File: src/rtl/elevator_scan_ctrl.sv
// -----------------------------------------------------------------------------
// elevator_scan_ctrl
//
// Single-car elevator controller using a SCAN policy. The car keeps travelling
// in its current direction while requests remain ahead of it. It reverses only
// when the side ahead is empty and requests remain behind it.
//
// A single timer is shared by the MOVE and DOOR states. It counts only while
// enable is high. It times the floor-to-floor travel in MOVE and the dwell
// period in DOOR.
//
// Ports
//   clk         rising-edge clock for all state
//   reset       synchronous, active-high reset
//   enable      1 = timer advances and the FSM may change state; 0 = frozen
//   call_req    one request bit per floor, latched into pending
//   door_hold   level; while the door is open, keeps restarting the dwell
//   door_close  pulse; ends the dwell early unless door_hold is high
//   cur_floor   current floor index
//   dir_up      1 = current or last travel direction is up
//   moving      high while in MOVE
//   door_open   high while in DOOR
//   pending     registered outstanding-request vector
// -----------------------------------------------------------------------------
module elevator_scan_ctrl #(
    parameter int FLOORS     = 4,
    parameter int FW         = 2,
    parameter int TRAVEL_CYC = 50_000_000,
    parameter int DOOR_CYC   = 100_000_000
) (
    input  logic              clk,
    input  logic              reset,
    input  logic              enable,
    input  logic [FLOORS-1:0] call_req,
    input  logic              door_hold,
    input  logic              door_close,
    output logic [FW-1:0]     cur_floor,
    output logic              dir_up,
    output logic              moving,
    output logic              door_open,
    output logic [FLOORS-1:0] pending
);

    // The timer must hold the larger of the two terminal counts without wrapping.
    localparam int            MAX_CYC     = (TRAVEL_CYC > DOOR_CYC) ? TRAVEL_CYC : DOOR_CYC;
    localparam int            TW          = $clog2(MAX_CYC + 1);
    localparam logic [TW-1:0] TRAVEL_LAST = TW'(TRAVEL_CYC - 1);
    localparam logic [TW-1:0] DOOR_LAST   = TW'(DOOR_CYC - 1);

    typedef enum logic [1:0] {
        S_IDLE,
        S_MOVE,
        S_DOOR
    } state_e;

    // Outcome of the scan rule when the car is ready to leave a floor.
    typedef enum logic [1:0] {
        D_AHEAD,
        D_REVERSE,
        D_STOP
    } decide_e;

    state_e            state_q,     state_d;
    logic [FW-1:0]     cur_floor_q, cur_floor_d;
    logic              dir_up_q,    dir_up_d;
    logic              moving_q,    moving_d;
    logic              door_open_q, door_open_d;
    logic [FLOORS-1:0] pending_q,   pending_d;
    logic [TW-1:0]     timer_q,     timer_d;

    logic [FW-1:0]     next_floor;
    logic [FW-1:0]     leave_floor;
    logic              leave_req;
    logic [FLOORS-1:0] req_mask;
    logic [FLOORS-1:0] clr_mask;

    function automatic logic any_above(input logic [FLOORS-1:0] p, input logic [FW-1:0] f);
        logic r;
        r = 1'b0;
        for (int i = 0; i < FLOORS; i++) begin
            if (p[i] && (i > int'(f))) r = 1'b1;
        end
        return r;
    endfunction

    function automatic logic any_below(input logic [FLOORS-1:0] p, input logic [FW-1:0] f);
        logic r;
        r = 1'b0;
        for (int i = 0; i < FLOORS; i++) begin
            if (p[i] && (i < int'(f))) r = 1'b1;
        end
        return r;
    endfunction

    // Ahead/behind are relative to the travel direction. Because a move is
    // only started toward a non-empty side, the car can never step past
    // floor 0 or floor FLOORS-1.
    function automatic decide_e scan_decide(input logic [FLOORS-1:0] p,
                                            input logic [FW-1:0]     f,
                                            input logic              up);
        logic ahead;
        logic behind;
        ahead  = up ? any_above(p, f) : any_below(p, f);
        behind = up ? any_below(p, f) : any_above(p, f);
        if (ahead)  return D_AHEAD;
        if (behind) return D_REVERSE;
        return D_STOP;
    endfunction

    // NOTE: every signal assigned in this block receives a default value first.
    // A path that leaves a signal unassigned would infer a latch.
    always_comb begin
        state_d     = state_q;
        cur_floor_d = cur_floor_q;
        dir_up_d    = dir_up_q;
        timer_d     = timer_q;
        next_floor  = cur_floor_q;
        leave_req   = 1'b0;
        leave_floor = cur_floor_q;
        clr_mask    = '0;

        // A call for the floor the door is already open at is absorbed by the
        // dwell restart below. It is not recorded as a new request.
        req_mask = call_req;
        if (state_q == S_DOOR) req_mask[cur_floor_q] = 1'b0;

        if (enable) begin
            unique case (state_q)
                S_IDLE: begin
                    if (pending_q[cur_floor_q]) begin
                        state_d               = S_DOOR;
                        timer_d               = '0;
                        clr_mask[cur_floor_q] = 1'b1;
                    end else if (|pending_q) begin
                        leave_req = 1'b1;
                    end
                end

                S_MOVE: begin
                    if (timer_q == TRAVEL_LAST) begin
                        timer_d     = '0;
                        next_floor  = dir_up_q ? cur_floor_q + FW'(1) : cur_floor_q - FW'(1);
                        cur_floor_d = next_floor;
                        if (pending_q[next_floor]) begin
                            state_d              = S_DOOR;
                            clr_mask[next_floor] = 1'b1;
                        end else begin
                            leave_req   = 1'b1;
                            leave_floor = next_floor;
                        end
                    end else begin
                        timer_d = timer_q + TW'(1);
                    end
                end

                S_DOOR: begin
                    // door_hold overrides door_close. A call at this floor
                    // restarts the dwell unless a close request is present.
                    if (door_hold) begin
                        timer_d = '0;
                    end else if (door_close) begin
                        timer_d   = '0;
                        leave_req = 1'b1;
                    end else if (call_req[cur_floor_q]) begin
                        timer_d = '0;
                    end else if (timer_q == DOOR_LAST) begin
                        timer_d   = '0;
                        leave_req = 1'b1;
                    end else begin
                        timer_d = timer_q + TW'(1);
                    end
                end

                default: state_d = S_IDLE;
            endcase
        end

        if (leave_req) begin
            unique case (scan_decide(pending_q, leave_floor, dir_up_q))
                D_AHEAD: begin
                    state_d = S_MOVE;
                end
                D_REVERSE: begin
                    state_d  = S_MOVE;
                    dir_up_d = ~dir_up_q;
                end
                default: begin
                    state_d = S_IDLE;
                end
            endcase
        end

        // Request latching continues even while enable is low.
        pending_d   = (pending_q & ~clr_mask) | req_mask;
        moving_d    = (state_d == S_MOVE);
        door_open_d = (state_d == S_DOOR);
    end

    // NOTE: sequential state uses non-blocking assignments so that every flop
    // samples values from before the edge, regardless of statement order.
    always_ff @(posedge clk) begin
        if (reset) begin
            state_q     <= S_IDLE;
            cur_floor_q <= '0;
            dir_up_q    <= 1'b1;
            moving_q    <= 1'b0;
            door_open_q <= 1'b0;
            pending_q   <= '0;
            timer_q     <= '0;
        end else begin
            state_q     <= state_d;
            cur_floor_q <= cur_floor_d;
            dir_up_q    <= dir_up_d;
            moving_q    <= moving_d;
            door_open_q <= door_open_d;
            pending_q   <= pending_d;
            timer_q     <= timer_d;
        end
    end

    assign cur_floor = cur_floor_q;
    assign dir_up    = dir_up_q;
    assign moving    = moving_q;
    assign door_open = door_open_q;
    assign pending   = pending_q;

endmodule

File: config.mk
export PLATFORM = asap7
export DESIGN_NAME = elevator_scan_ctrl
export DESIGN_NICKNAME = d
export VERILOG_FILES = /design/src/rtl/elevator_scan_ctrl.sv
export SDC_FILE = /design/constraint.sdc
export NUM_CORES = 1
export LEC_CHECK = 0
export BUFFER_PORTS_ARGS = -buffer_cell BUFx2_ASAP7_75t_R
export CAP_MARGIN = 0
export CORE_ASPECT_RATIO = 1.1
export CORE_MARGIN = 0.5
export CORE_UTILIZATION = 45
export CORNER = WC
export DETAILED_ROUTE_END_ITERATION = 10
export PLACE_DENSITY = 0.74
export SETUP_SLACK_MARGIN = 15.0
export SLEW_MARGIN = 10
export SYNTH_ARGS = -nofsm -noshare
export SYNTH_HDL_FRONTEND = slang
export SYNTH_SLANG_ARGS = --single-unit
export TNS_END_PERCENT = 20
File: constraint.sdc
# times in ps, capacitances in fF
create_clock -name clk -period 840 [get_ports clk]
set_input_delay 42 -clock clk [delete_from_list [all_inputs] [get_ports clk]]
set_output_delay 42 -clock clk [all_outputs]
set_load 10 [all_outputs]
======== Word-level counts from Yosys, hierarchy flattened ========
Cells that the tools add are included.
operators by class
  bitwise gates (word level) .............. 6
  $add $sub $neg .......................... 3
  multiplexer cells ....................... 65
  equality and inequality tests ........... 8
  reduce and logical (&&, ||, !) cells .... 16
  $lt $le $gt $ge ......................... 10
operators with widths
  operator                                                            count
  2-to-1 mux 27 bit                                                   6
  one-hot mux 27 bit (3 select lines)                                 1
  2-to-1 mux 1 bit                                                    30
  2-to-1 mux 2 bit                                                    15
  adder 27 x 1 -> 27 bit (second input constant)                      1
  equality test 27 x 26 -> 1 bit (second input constant)              1
  equality test 27 bit (second input constant)                        1
  2-to-1 mux 4 bit                                                    5
  AND 4 bit                                                           2
  logical AND 1 bit                                                   8
  inverter 4 bit                                                      2
  one-hot mux 4 bit (2 select lines)                                  1
  binary-select mux 1 bit (select 2 bit)                              3
  equality test 2 x 1 -> 1 bit (second input constant)                3
  less-than comparator 2 x 3 -> 1 bit (second input constant)         2
  one-hot mux 2 bit (3 select lines)                                  1
  AND reduction 3 bit                                                 2
  demux 1 bit (select 2 bit)                                          2
  equality test 2 bit (second input constant)                         2
  greater-or-equal comparator 2 x 1 -> 1 bit (second input constant)  2
  greater-than comparator 2 bit (first input constant)                2
  logical NOT 2 bit                                                   2
  less-than comparator 1 x 2 -> 1 bit (first input constant)          2
  OR 4 bit                                                            1
  other kinds (11)                                                    11
storage, ports and cells
  output and inout bits ................... 9
  word-level logic and storage cells ...... 115
  register bits after elaboration ......... 38

======== Longest topological paths before layout ========
Gate-level depths: netlist (run 1).
  depth in word-level cells ............... 27
  mapped depth ............................ 11

======== Least setup slack after synthesis (run 1) ========
OpenSTA, ideal clock, no wires.
  kind .................................... register to register
  from .................................... register cur_floor_q[1] (netlist: cur_floor[1])
  to ...................................... register timer_q[26]
  arrival time ............................ 628.8 ps
  stages on the path, launching flop included .. 10
  path slack .............................. 183.0 ps
  buffers on the path ..................... 1
  library setup time ...................... 28.1 ps
  cell sequence ........................... DFFHQNx1 -> INVx1 -> AO211x2 -> AO31x2 -> OR5x2 -> OR5x1 -> BUFx6f -> OR4x2 -> XOR2x2 -> AND2x2
on the way
  word-level cells in the longest chain between the ends .. 6
  elaborated cells between the ends (all ways) .. 10
  those cells by class .................... 1 x eq/ne; 8 x mux; 1 x reduce/logical
ends and longest elaborated chain
  item                                    line  text
  start: declaration                      64    logic [FW-1:0] cur_floor_q, cur_floor_d;
  start signal: assignment                212   cur_floor_q <= cur_floor_d;
  binary-select mux 1 bit (select 2 bit)  164   end else if (call_req[cur_floor_q]) begin
  2-to-1 mux 1 bit (not written as such)  164
  2-to-1 mux 27 bit                       164
  2-to-1 mux 27 bit                       161   end else if (door_close) begin
  2-to-1 mux 27 bit                       159   if (door_hold) begin
  one-hot mux 27 bit (3 select lines)     128   unique case (state_q)
  end signal: assignment                  217   timer_q <= timer_d;
  end: declaration                        69    logic [TW-1:0] timer_q, timer_d;
Parallel ways exist; a longest one is shown, timed or not. The select of a mux whose other input is x is not followed.
A chain may end at the register's enable or synchronous reset.

======== Worst setup path in the final report (run 1) ========
  from .................................... register timer_q[1]
  to ...................................... register timer_q[25]
on the way
  word-level cells in the longest chain between the ends .. 6
  elaborated cells between the ends (all ways) .. 9
  those cells by class .................... 1 x add/sub; 2 x eq/ne; 6 x mux
ends and longest elaborated chain
  item                                                                   line           text
  adder 27 x 1 -> 27 bit / equality test 27 bit (equally long branches)  152, 170, 166
  2-to-1 mux 27 bit                                                      166            end else if (timer_q == DOOR_LAST) begin
  2-to-1 mux 27 bit                                                      164
  2-to-1 mux 27 bit                                                      161
  2-to-1 mux 27 bit                                                      159
  one-hot mux 27 bit (3 select lines) (*)                                128
Mark *: on every way between the ends. The rest lies on a longest branch, timed or not.

==> results of run 1 <==
## power by group
group / total (mW) / internal, mW / leakage, nW / switching (mW)
combinational: 0.0164 / 0.00653 / 350 / 0.00950
sequential: 0.0449 / 0.0435 / 98.6 / 0.00132
clock: 0.0189 / 0.00657 / 6.60 / 0.0124
total: 0.0802 / 0.0566 / 455 / 0.0232
## sequential cells by signal, indices dropped and copies added, names as in the netlist
register / cells
timer_q: 27
door_open: 1
state_q: 2
moving: 1
pending: 4
dir_up: 1
cur_floor: 2
## cells in the final DEF, fill, tap and decap left out, types with 12 or more instances in the layout
cell type             Yosys  routed
AND2x2_ASAP7_75t_R       13      13
AND3x1_ASAP7_75t_R       30      30
AO21x1_ASAP7_75t_R       12      12
OR3x1_ASAP7_75t_R        17      17
BUFx2_ASAP7_75t_R        14      30
DFFHQNx1_ASAP7_75t_R     38      38
NAND2x1_ASAP7_75t_R      26      26
INVx1_ASAP7_75t_R        27      27
## metal layers
| metal | up-vias | share of wire (%) | track usage (%) | wire [um] |
|---|---|---|---|---|
| M1 | 997 | - | - | - |
| M2 | 1322 | 44 | 18.2 | 242 |
| M3 | 119 | 46 | 13.7 | 254 |
| M4 | 13 | 6.9 | 1.73 | 38 |
| M5 | 0 | 2.2 | 2.17 | 12 |
| M6 | 0 | 0 | 0 | 0 |
| M7 | - | 0 | 0 | 0 |
## cells by family after synthesis
group | count (synthesis) | synth area share (%)
AOI/OAI and AO/OA | 52 | 18.7
buffers and inverters | 44 | 7.33
DFF | 38 | 32.6
xor gates and xnor gates | 10 | 4.72
and+or+nand+nor | 133 | 36.6
## worst register-to-register path, stage delays in order, from the launching register on
cell and delay, ps:
DFFHQNx1_ASAP7_75t_R 107, OR4x1_ASAP7_75t_R 82, OR3x1_ASAP7_75t_R 65, OR5x2_ASAP7_75t_R 107
OR5x1_ASAP7_75t_R 118, OR5x1_ASAP7_75t_R 95, OAI21x1_ASAP7_75t_R 22, AND3x2_ASAP7_75t_R 44
## worst min-delay path by stage
stage | start | end | slack [ps] | cells past startpoint
final | call_req[1] | pending[1]$_SDFF_PP0_ | 10 | 4
after detailed placement | call_req[2] | pending[2]$_SDFF_PP0_ | 91 | 3
after CTS | call_req[1] | pending[1]$_SDFF_PP0_ | 7 | 4
after global placement | call_req[2] | pending[2]$_SDFF_PP0_ | 90 | 3
after floorplan | call_req[2] | pending[2]$_SDFF_PP0_ | 56 | 2
after global routing | call_req[0] | pending[0]$_SDFF_PP0_ | 6 | 4
## area by class of cell
class | instances | share of cell area (%)
multi-input cells | 195 | 55.0
inverters | 28 | 3.34
clock buffers | 7 | 1.37
repair buffers | 25 | 5.22
well taps | 66 | 5.18
flip-flops and latches | 38 | 29.9
==> metrics.md, run 1 <==
| Metric | Value |
|---|---|
| Status | `finished, final reports clean` |
| Number of buffers inserted for hold repair after clock tree synthesis | `3` |
| Setup repair after global routing missed its margin | `false` |
| End point of the critical path | `timer_q[25]$_SDFFE_PP0P_` |
| Critical path arrival | `717 ps` |
| Share of the core filled with cells in the final layout | `between 50% and 60%` |
| Final Max Tran Viols | `0` |
| Sort of element at the end of the critical path | `flip-flop` |
| Max-cap violation count | `0` |
| Element type at the critical path start | `flip-flop` |
| Combined buffer and inverter count along the critical path | `0` |
| Sum of negative setup slack | `0 ps` |
| Summed area of non-filler cells in the final layout | `37.1 um2` |
| Multi-input combinational cell area | `approximately 20 um2` |
| Leak | `455 nW` |
| Worst vdd ir | `579 uV` |
| Fin Clk Skew | `7.51 ps` |
| Largest net degree at the start of global routing | `28` |
| Data required, critical path | `895 ps` |
| Area share of the largest cell type after synthesis | `32.6%` |
| TritonCTS clock tree | `built` |
| FF-to-FF setup slack | `179 ps` |
| F_max | `1.51 GHz` |
| Most common cell type on the critical path | `OR5x1_ASAP7_75t_R` |
| Core area | `73.1 um2` |
| Synth cell types | `37` |
| Post-Route WL | `between 500 and 600 um` |
| Async SR Flop Fraction | `0%` |
| R2r endpoint | `timer_q[25]$_SDFFE_PP0P_` |
| Peak per-stage delay on the critical path | `117 ps` |
| Largest cells by area after synthesis | `DFFHQNx1_ASAP7_75t_R, AND3x1_ASAP7_75t_R, NAND2x1_ASAP7_75t_R` |
| Final-stage net count | `302` |
| Antenna-violating nets left | `0` |
| Final setup violating endpoints | `0` |
| Register Area | `approximately 11 um2` |
| Final Hold Slack | `9.72 ps` |
| Number of register bits inferred by synthesis | `38` |
| H-tree depth | `2` |
| Post-route non-filler standard cell count | `359` |
| Warnings from Yosys | `1` |
| Iteration count of the initial detailed-routing pass | `2` |
| Global-route wire length before repair | `902 um` |
| Hold violation count in the final report | `0` |
| Placed Area | `36.1 um2` |
| Root Buffer Master | `BUFx2_ASAP7_75t_R` |
| Pwr Total | `roughly 80 uW` |
| Mapped Cells | `277` |
| Post-synth net total | `286` |
| Class of the tightest hold or removal check | `in2reg` |
| Reg2Reg Launch Point | `timer_q[1]$_SDFFE_PP0P_` |
| Number of cells on the critical path | `7` |
| Average footprint of a synthesized cell | `0.123 um2` |
| Transition at the pin with the smallest max-transition slack | `146 ps` |
| Critical path launch point | `timer_q[1]$_SDFFE_PP0P_` |
| Vias in the first global route | `2113` |
| Standard cell with the maximum stage delay on the critical path | `OR5x1_ASAP7_75t_R` |
| Sequential-to-total area share from yosys stat | `32.6%` |
| Cell with the most instances after synthesis | `DFFHQNx1_ASAP7_75t_R` |
| Maximum fanout along the worst path | `9` |
| Number of cells traversed by the worst register-to-register path | `7` |
| Initial core utilization | `46.5%` |
| Worst Setup Slack, final | `179 ps` |
| Inserted Clock Buffers | `5` |
| Share of post-route cells with drive strength above 1 | `33.1%` |
| Crit path cell chain | `OR4x1 -> OR3x1 -> OR5x2 -> OR5x1 -> OR5x1 -> OAI21x1 -> AND3x2` |
| Number of clock sinks | `38` |
| Detailed-route DRC error count | `0` |
| Leading post-synthesis cells by instance count | `DFFHQNx1_ASAP7_75t_R, AND3x1_ASAP7_75t_R, INVx1_ASAP7_75t_R, NAND2x1_ASAP7_75t_R, OR3x1_ASAP7_75t_R` |
| Die boundary height | `10.1 um` |
| Library cell occupying the most area in the post-synthesis netlist | `DFFHQNx1_ASAP7_75t_R` |
| Post-detailed-placement half-perimeter wirelength | `412 um` |
| Cell Pwr Density | `2160 nW/um2` |
| Clock-pin slew on the worst setup and hold paths | `roughly 49 ps` |
| Diodes inserted | `0` |
| Final-layout fill cell count | `roughly 380` |
| # Post-CTS Setup Buffers | `0` |
| Top FF cell, synth | `DFFHQNx1_ASAP7_75t_R` |
| First DRT Iteration DRCs | `39` |
| Mapped Area | `~34 um2` |
| DR WL/cell | `1.53 um` |
| Vias after detailed routing | `2451` |
| Width of the die | `9.29 um` |
| Total Die Area | `about 94 um2` |
| Worst-case clock buffer depth | `2` |
| Total overflow reported by the global router | `0` |
| Classification of the worst setup path | `reg2reg` |
| Worst slew margin | `54.5%` |
| Number of ports placed on the die boundary | `18` |
| Clock network latency to the later pin of the worst-skew pair | `77 ps` |
| Cells resized by post-CTS repair | `0` |
| Tmin final | `around 660 ps` |
| Cell count after placement | `roughly 350` |
| Count of buffers from port buffering | `17` |
| Relative area change from synthesis to final layout | `9.18%` |
| Place WS | `between 150 and 200 ps` |
| Final weighted congestion in routability-driven placement | `0.524` |
| Global-route total usage across every layer | `7.35%` |
| Largest delay share family, worst path | `simple AND/OR/NAND/NOR gates` |
| Floorplan row count | `33` |
| Post-DR vias/cell | `roughly 6.8` |
| Fraction of the cycle the final worst path needs | `78.7%` |
No activity file was read; power rests on OpenSTA's default activity.
==> inputs of run 2 (changes only) <==
Settings changed: ABC_AREA set to 1.
Clock period 840 ps to 665 ps, I/O delays scaled along.
==> metrics.md, run 2 <==
| Metric | Value |
|---|---|
| Status | `finished, final reports clean` |
| TritonCTS clock tree | `built` |
| Final Max Tran Viols | `0 (unchanged)` |
| Area share of the largest cell type after synthesis | `25.0% (-7.6 points)` |
| Internal cell power | `74.6 uW (+32%)` |
| Synth cell types | `37 (unchanged)` |
| Dominant combinational cell family by area after synthesis | `simple AND/OR/NAND/NOR gates` |
| Number of register bits inferred by synthesis | `38 (unchanged)` |
| Data required, critical path | `721 ps (-174 ps)` |
| Fin Clk Skew | `9.77 ps (+2.25 ps)` |
| Global-route wire length before repair | `1.30 mm (+45%)` |
| Synthesized-area fraction occupied by ao, oa, aoi and oai cells | `17.6% (-1.1 points)` |
| XOR/XNOR Fraction of Synth Area | `1.08% (-3.6 points)` |
| Crit path cell chain | `INVx5 -> NAND2x2 -> NOR2x1 -> OR4x1 -> NOR2x2 -> NOR2x2 -> BUFx2 -> AND2x2 -> NAND2x1 -> AND3x1` |
| Mapped Cells | `378 (+36%)` |
| First DRT Iteration DRCs | `37 (-5.1%)` |
| Detailed-route DRC error count | `0 (unchanged)` |
| Count of buffers from port buffering | `17 (unchanged)` |
| Top FF cell, synth | `DFFHQNx1_ASAP7_75t_R` |
| Worst-case clock buffer depth | `2 (unchanged)` |
| Post-DR vias/cell | `6.26 (-8.3%)` |
| Switching power share of the total | `30.9% (+2.0 points)` |
| Warnings from Yosys | `1 (unchanged)` |
| Diodes inserted | `0 (unchanged)` |
| Mapped Area | `44.4 um2 (+31%)` |
| Final setup violating endpoints | `0 (unchanged)` |
| Async SR Flop Fraction | `0% (unchanged)` |
| Peak per-stage delay on the critical path | `162 ps (+45 ps)` |
| Number of clock sinks | `38 (unchanged)` |
| Cells resized by post-CTS repair | `0 (unchanged)` |
| Simple-gate share of the synthesized area | `46.4% (+9.8 points)` |
| Iteration count of the initial detailed-routing pass | `4 (+2)` |
| Leak | `572 nW (+26%)` |
| Class of the tightest hold or removal check | `in2reg` |
| Library cell occupying the most area in the post-synthesis netlist | `DFFHQNx1_ASAP7_75t_R` |
| Portion of total power attributed to combinational logic | `19.3% (-1.1 points)` |
| Worst slew margin | `44.3% (-10 points)` |
| Most common cell type on the critical path | `NOR2x2_ASAP7_75t_R` |
| Final-layout fill cell count | `502 (+32%)` |
| Core area | `96.4 um2 (+32%)` |
| Final-stage net count | `407 (+35%)` |
| Tmin final | `609 ps (-52.8 ps)` |
| Post-Route WL | `756 um (+38%)` |
| Transition at the pin with the smallest max-transition slack | `178 ps (+32.7 ps)` |
| Worst Setup Slack, final | `56.3 ps (-122 ps)` |
| Average footprint of a synthesized cell | `0.117 um2 (-4.3%)` |
| Sort of element at the end of the critical path | `flip-flop` |
| Clock network latency to the later pin of the worst-skew pair | `81 ps (+4 ps)` |
| Relative area change from synthesis to final layout | `7.72%` |
| Share of post-route cells with drive strength above 1 | `26.3% (-6.8 points)` |
| Max FFs per register | `27 (unchanged)` |
| Critical path arrival | `665 ps (-52 ps)` |
| Classification of the worst setup path | `reg2reg` |
| Highest-count cells in the layout ignoring fill and taps | `INVx1_ASAP7_75t_R, NAND2x1_ASAP7_75t_R, DFFHQNx1_ASAP7_75t_R, NOR2x1_ASAP7_75t_R, BUFx2_ASAP7_75t_R` |
| Largest cells by area after synthesis | `DFFHQNx1_ASAP7_75t_R, NAND2x1_ASAP7_75t_R, AOI21x1_ASAP7_75t_R` |
| Total overflow reported by the global router | `0 (unchanged)` |
| Post-synth net total | `387 (+35%)` |
| Final weighted congestion in routability-driven placement | `0.548 (+4.6%)` |
| Sum of negative setup slack | `0 ps (unchanged)` |
| Cell Pwr Density | `2270 nW/um2 (+5.2%)` |
| Maximum fanout along the worst path | `10 (+1)` |
| Element type at the critical path start | `flip-flop` |
| F_max | `1.64 GHz (+8.7%)` |
| Antenna-violating nets left | `0 (unchanged)` |
| Clock network power share | `29.4% (+5.8 points)` |
| Register containing the most flip-flops in the final layout | `timer_q` |
| Width of the die | `10.5 um (+13%)` |
| Vias in the first global route | `2979 (+41%)` |
| Cell with the most instances after synthesis | `INVx1_ASAP7_75t_R` |
| Clock-pin slew on the worst setup and hold paths | `57 ps (+8 ps)` |
| Wire length on M3 | `412 um (+62%)` |
| Placed Area | `46.8 um2 (+30%)` |
| Wl on M2 | `290 um (+20%)` |
| Post-route non-filler standard cell count | `475 (+32%)` |
| Largest net degree at the start of global routing | `17 (-39%)` |
| Vias after detailed routing | `2974 (+21%)` |
| Initial core utilization | `46.1% (-0.44 points)` |
| Hold violation count in the final report | `0 (unchanged)` |
| Place WS | `65.4 ps (-120 ps)` |
| Standard cell with the maximum stage delay on the critical path | `DFFHQNx1_ASAP7_75t_R` |
| Summed area of non-filler cells in the final layout | `47.8 um2 (+29%)` |
| Global-route total usage across every layer | `8.17% (+0.82 points)` |
| DR WL/cell | `1.59 um (+4.3%)` |
| Leading post-synthesis cells by instance count | `INVx1_ASAP7_75t_R, NAND2x1_ASAP7_75t_R, DFFHQNx1_ASAP7_75t_R, NOR2x1_ASAP7_75t_R, AOI21x1_ASAP7_75t_R` |
| Pwr Total | `109 uW (+36%)` |
| Setup repair after global routing missed its margin | `false` |
| Die boundary height | `11.4 um (+13%)` |
| Total Die Area | `120 um2 (+27%)` |
| Switching power total | `33.6 uW (+45%)` |
| Commonest non-fill, non-tap cell in the layout | `INVx1_ASAP7_75t_R` |
| Cell count after placement | `464 (+34%)` |
| Relative contribution of sequential cells to total power | `51.2% (-4.8 points)` |
| Worst vdd ir | `874 uV (+51%)` |
| Post-detailed-placement half-perimeter wirelength | `620 um (+51%)` |
| Inserted Clock Buffers | `5 (unchanged)` |
| Number of ports placed on the die boundary | `18 (unchanged)` |
| Max-cap violation count | `0 (unchanged)` |
| Root Buffer Master | `BUFx2_ASAP7_75t_R` |
| Sequential-to-total area share from yosys stat | `25.0% (-7.6 points)` |
| Fraction of the cycle the final worst path needs | `91.5% (+13 points)` |
| Length of routed M4 wiring | `39 um (+2.6%)` |
| H-tree depth | `2 (unchanged)` |
| Share of synthesized cell area in full adder, half adder and majority cells | `0% (unchanged)` |
| Floorplan row count | `38 (+15%)` |
==> run 2: final cells by class <==
class	count	area, um2	share of cell area, %
well taps	76	2.22	4.63
multi-input cells	262	28.9	60.4
inverters	69	3.25	6.80
flip-flops and latches	38	11.1	23.2
clock buffers	8	0.758	1.59
repair buffers	22	1.62	3.38
==> run 2: logic make-up (layout without fill, tap and decap cells) <==
logic type | after synthesis | in the layout
compound gates | 69 | 69
xor+xnor | 3 | 3
buf+inv | 78 | 99
simple gates | 190 | 190
flops | 38 | 38
==> run 2: path summary, 6_finish.rpt <==
kind	end	depth (start not counted)	slack [ps]	start
worst min register to register	timer_q[5]$_SDFFE_PP0P_	2	99	timer_q[5]$_SDFFE_PP0P_
worst max register to register	timer_q[3]$_SDFFE_PP0P_	10	56	cur_floor[1]$_SDFFE_PP0P_
worst max-delay path	timer_q[3]$_SDFFE_PP0P_	10	56	cur_floor[1]$_SDFFE_PP0P_
worst min-delay path	pending[1]$_SDFF_PP0_	4	2	call_req[1]
==> run 2: repair_timing <==
item	4_1_cts	5_1_grt
endpoints found under the hold margin	3	0
hold buffers	3	0
setup buffers	0	0
==> run 2: per-layer routing <==
| metal | vias up | part of all wire, % | global-route usage [%] |
|---|---|---|---|
| M3 | 111 | 54 | 18.2 |
| M7 | - | 0 | 0 |
| M4 | 14 | 5.2 | 1.52 |
| M2 | 1588 | 38 | 17.7 |
| M1 | 1261 | - | - |
| M5 | 0 | 2.0 | 1.95 |
| M6 | 0 | 0 | 0 |
==> run 2: power groups by stage <==
stage	clock, mW	combinational (mW)	sequential (mW)
2_1_floorplan	0	0.0190	0.0575
3_3_place_gp	0	0.0207	0.0580
3_5_place_dp	0	0.0208	0.0580
4_1_cts	0.0325	0.0211	0.0557
5_1_grt	0.0342	0.0219	0.0558
6_report	0.0320	0.0210	0.0557
==> run 2: through the flow <==
stage / hold slack [ps] / util (%)
floorplan: 59.7 / -
global placement: 91.7 / 48.6
detailed placement: 92.0 / 48.6
CTS: 2.72 / 49.6
global route: 1.50 / 49.6
finish: 2.25 / 49.6
==> run 2: worst max-delay path: cells and delay by family, from the launching register on <==
family	cells	cell delay [ps]
buffers and inverters	2	106
and+or+nand+nor	8	312
DFF	1	162
==> inputs of run 3 (changes only) <==
Settings changed: ABC_AREA 1 to not set, RECOVER_POWER set to 50, SKIP_CTS_REPAIR_TIMING set to 1.
==> metrics.md, run 3 (same netlist as run 1, synthesis figures left out) <==
| Metric | Value |
|---|---|
| Global-route total usage across every layer | `7.67% (-0.50 points)` |
| TritonCTS clock tree | `built` |
| Hold violation count in the final report | `0 (unchanged)` |
| Floorplan row count | `33 (-13%)` |
| Die boundary height | `10.1 um (-11%)` |
| Summed area of non-filler cells in the final layout | `38.5 um2 (-20%)` |
| Critical path arrival | `696 ps (+31 ps)` |
| Fraction of the cycle the final worst path needs | `94.6% (+3.0 points)` |
| Diodes inserted | `0 (unchanged)` |
| Worst slew margin | `51.9% (+7.5 points)` |
| Classification of the worst setup path | `reg2reg` |
| Initial core utilization | `46.5% (+0.44 points)` |
| Maximum fanout along the worst path | `9 (-1)` |
| Root Buffer Master | `BUFx2_ASAP7_75t_R` |
| Final weighted congestion in routability-driven placement | `0.524 (-4.3%)` |
| Relative area change from synthesis to final layout | `13.2%` |
| Detailed-route DRC error count | `0 (unchanged)` |
| Fin Clk Skew | `9.32 ps (-0.442 ps)` |
| Transition at the pin with the smallest max-transition slack | `154 ps (-24.1 ps)` |
| F_max | `1.59 GHz (-3.2%)` |
| Max-cap violation count | `0 (unchanged)` |
| FF-to-FF setup slack | `36 ps (-20 ps)` |
| Setup repair after global routing missed its margin | `false` |
| Iteration count of the initial detailed-routing pass | `3 (-1)` |
| Cell Pwr Density | `3150 nW/um2 (+39%)` |
| First DRT Iteration DRCs | `60 (+62%)` |
| Wl on M2 | `241 um (-17%)` |
| Placed Area | `36.9 um2 (-21%)` |
| H-tree depth | `2 (unchanged)` |
| Post-detailed-placement half-perimeter wirelength | `420 um (-32%)` |
| Final-stage net count | `312 (-23%)` |
| Post-DR vias/cell | `6.67 (+6.5%)` |
| Data required, critical path | `732 ps (+11 ps)` |
| Sort of element at the end of the critical path | `flip-flop` |
| Width of the die | `9.29 um (-11%)` |
| Sum of negative setup slack | `0 ps (unchanged)` |
| Max FFs per register | `27 (unchanged)` |
| Worst-case clock buffer depth | `2 (unchanged)` |
| Leak | `484 nW (-15%)` |
| Total overflow reported by the global router | `0 (unchanged)` |
| Count of buffers from port buffering | `17 (unchanged)` |
| Tmin final | `629 ps (+20.3 ps)` |
| Share of post-route cells with drive strength above 1 | `35.2% (+8.9 points)` |
| Final-layout fill cell count | `390 (-22%)` |
| Final setup violating endpoints | `0 (unchanged)` |
| Post-Route WL | `556 um (-26%)` |
| Core area | `73.1 um2 (-24%)` |
| Largest net degree at the start of global routing | `16 (-1)` |
| Wire length on M3 | `269 um (-35%)` |
| Inserted Clock Buffers | `5 (unchanged)` |
| Register containing the most flip-flops in the final layout | `timer_q` |
| Length of routed M4 wiring | `34 um (-13%)` |
| Global-route wire length before repair | `938 um (-28%)` |
| Status | `finished, final reports clean` |
| Number of clock sinks | `38 (unchanged)` |
| Clock network latency to the later pin of the worst-skew pair | `81 ps (about the same)` |
| Antenna-violating nets left | `0 (unchanged)` |
| Total Die Area | `93.9 um2 (-21%)` |
| Element type at the critical path start | `flip-flop` |
| Clock-pin slew on the worst setup and hold paths | `59 ps (+2 ps)` |
| Number of ports placed on the die boundary | `18 (unchanged)` |
| Highest-count cells in the layout ignoring fill and taps | `BUFx2_ASAP7_75t_R, DFFHQNx1_ASAP7_75t_R, AND3x1_ASAP7_75t_R, INVx1_ASAP7_75t_R, NAND2x1_ASAP7_75t_R` |
| Vias after detailed routing | `2468 (-17%)` |
| DR WL/cell | `1.50 um (-5.6%)` |
| Worst vdd ir | `1020 uV (+17%)` |
| Class of the tightest hold or removal check | `in2reg` |
| Final Max Tran Viols | `0 (unchanged)` |
| Vias in the first global route | `2204 (-26%)` |
==> run 3: cell types whose count changed in the layout (fill, tap and decap cells not counted), moves of 10 or more <==
cell	change
AOI21x1_ASAP7_75t_R	-17
BUFx2_ASAP7_75t_R	+11
INVx1_ASAP7_75t_R	-34
NAND2x1_ASAP7_75t_R	-24
NAND2x2_ASAP7_75t_R	-15
NAND3x1_ASAP7_75t_R	-10
NOR2x1_ASAP7_75t_R	-19
NOR2x2_ASAP7_75t_R	-14
OR3x1_ASAP7_75t_R	+14
==> run 3: cell type report <==
| cell class | instances | area, um2 | share of cell area, % |
|---|---|---|---|
| multi-input cells | 195 | 20.4 | 53.1 |
| well taps | 66 | 1.92 | 5.00 |
| repair buffers | 35 | 2.70 | 7.01 |
| flip-flops and latches | 38 | 11.1 | 28.8 |
| inverters | 28 | 1.22 | 3.18 |
| clock buffers | 8 | 1.12 | 2.92 |
==> run 3: path summary, 6_finish.rpt <==
kind / startpoint / end / cells after the start
setup / recovery: timer_q[2]$_SDFFE_PP0P_ / timer_q[25]$_SDFFE_PP0P_ / 7
hold / removal: reset / pending[3]$_SDFF_PP0_ / 3
setup reg to reg: timer_q[2]$_SDFFE_PP0P_ / timer_q[25]$_SDFFE_PP0P_ / 7
hold reg to reg: timer_q[4]$_SDFFE_PP0P_ / timer_q[4]$_SDFFE_PP0P_ / 2
==> run 3: layer usage <==
| metal | share of wire [%] | up-vias | global-route usage [%] |
|---|---|---|---|
| M5 | 1.8 | 0 | 2.13 |
| M3 | 48 | 114 | 14.8 |
| M7 | 0 | - | 0 |
| M2 | 43 | 1323 | 18.7 |
| M6 | 0 | 0 | 0 |
| M4 | 6.1 | 13 | 1.56 |
| M1 | - | 1018 | - |
==> run 3: stage by stage <==
stage	hold slack, ps	worst slack [ps]	cells	util (%)	total power [mW]
5_1_grt	10.8	20.0	370	52.6	0.124
2_1_floorplan	46.9	37.7	277	-	0.0761
4_1_cts	-17.5	37.2	364	52.1	0.121
6_report	9.85	36.0	370	52.6	0.121
3_3_place_gp	79.0	48.2	356	50.5	0.0799
3_5_place_dp	79.9	41.2	356	50.5	0.0801
==> run 3: worst max-delay path: stages, from the launching register on <==
cell                  delay [ps]
DFFHQNx1_ASAP7_75t_R         104
OR4x1_ASAP7_75t_R             77
OR3x1_ASAP7_75t_R             65
OR5x2_ASAP7_75t_R             91
OR5x1_ASAP7_75t_R            115
OR5x1_ASAP7_75t_R             94
OAI21x1_ASAP7_75t_R           23
AND3x2_ASAP7_75t_R            45
==> run 3: power by group <==
group | internal [mW] | total (mW) | switching [mW]
Combinational | 0.00897 | 0.0219 | 0.0126
Clock | 0.0248 | 0.0428 | 0.0180
Sequential | 0.0549 | 0.0565 | 0.00144
Total | 0.0888 | 0.121 | 0.0320
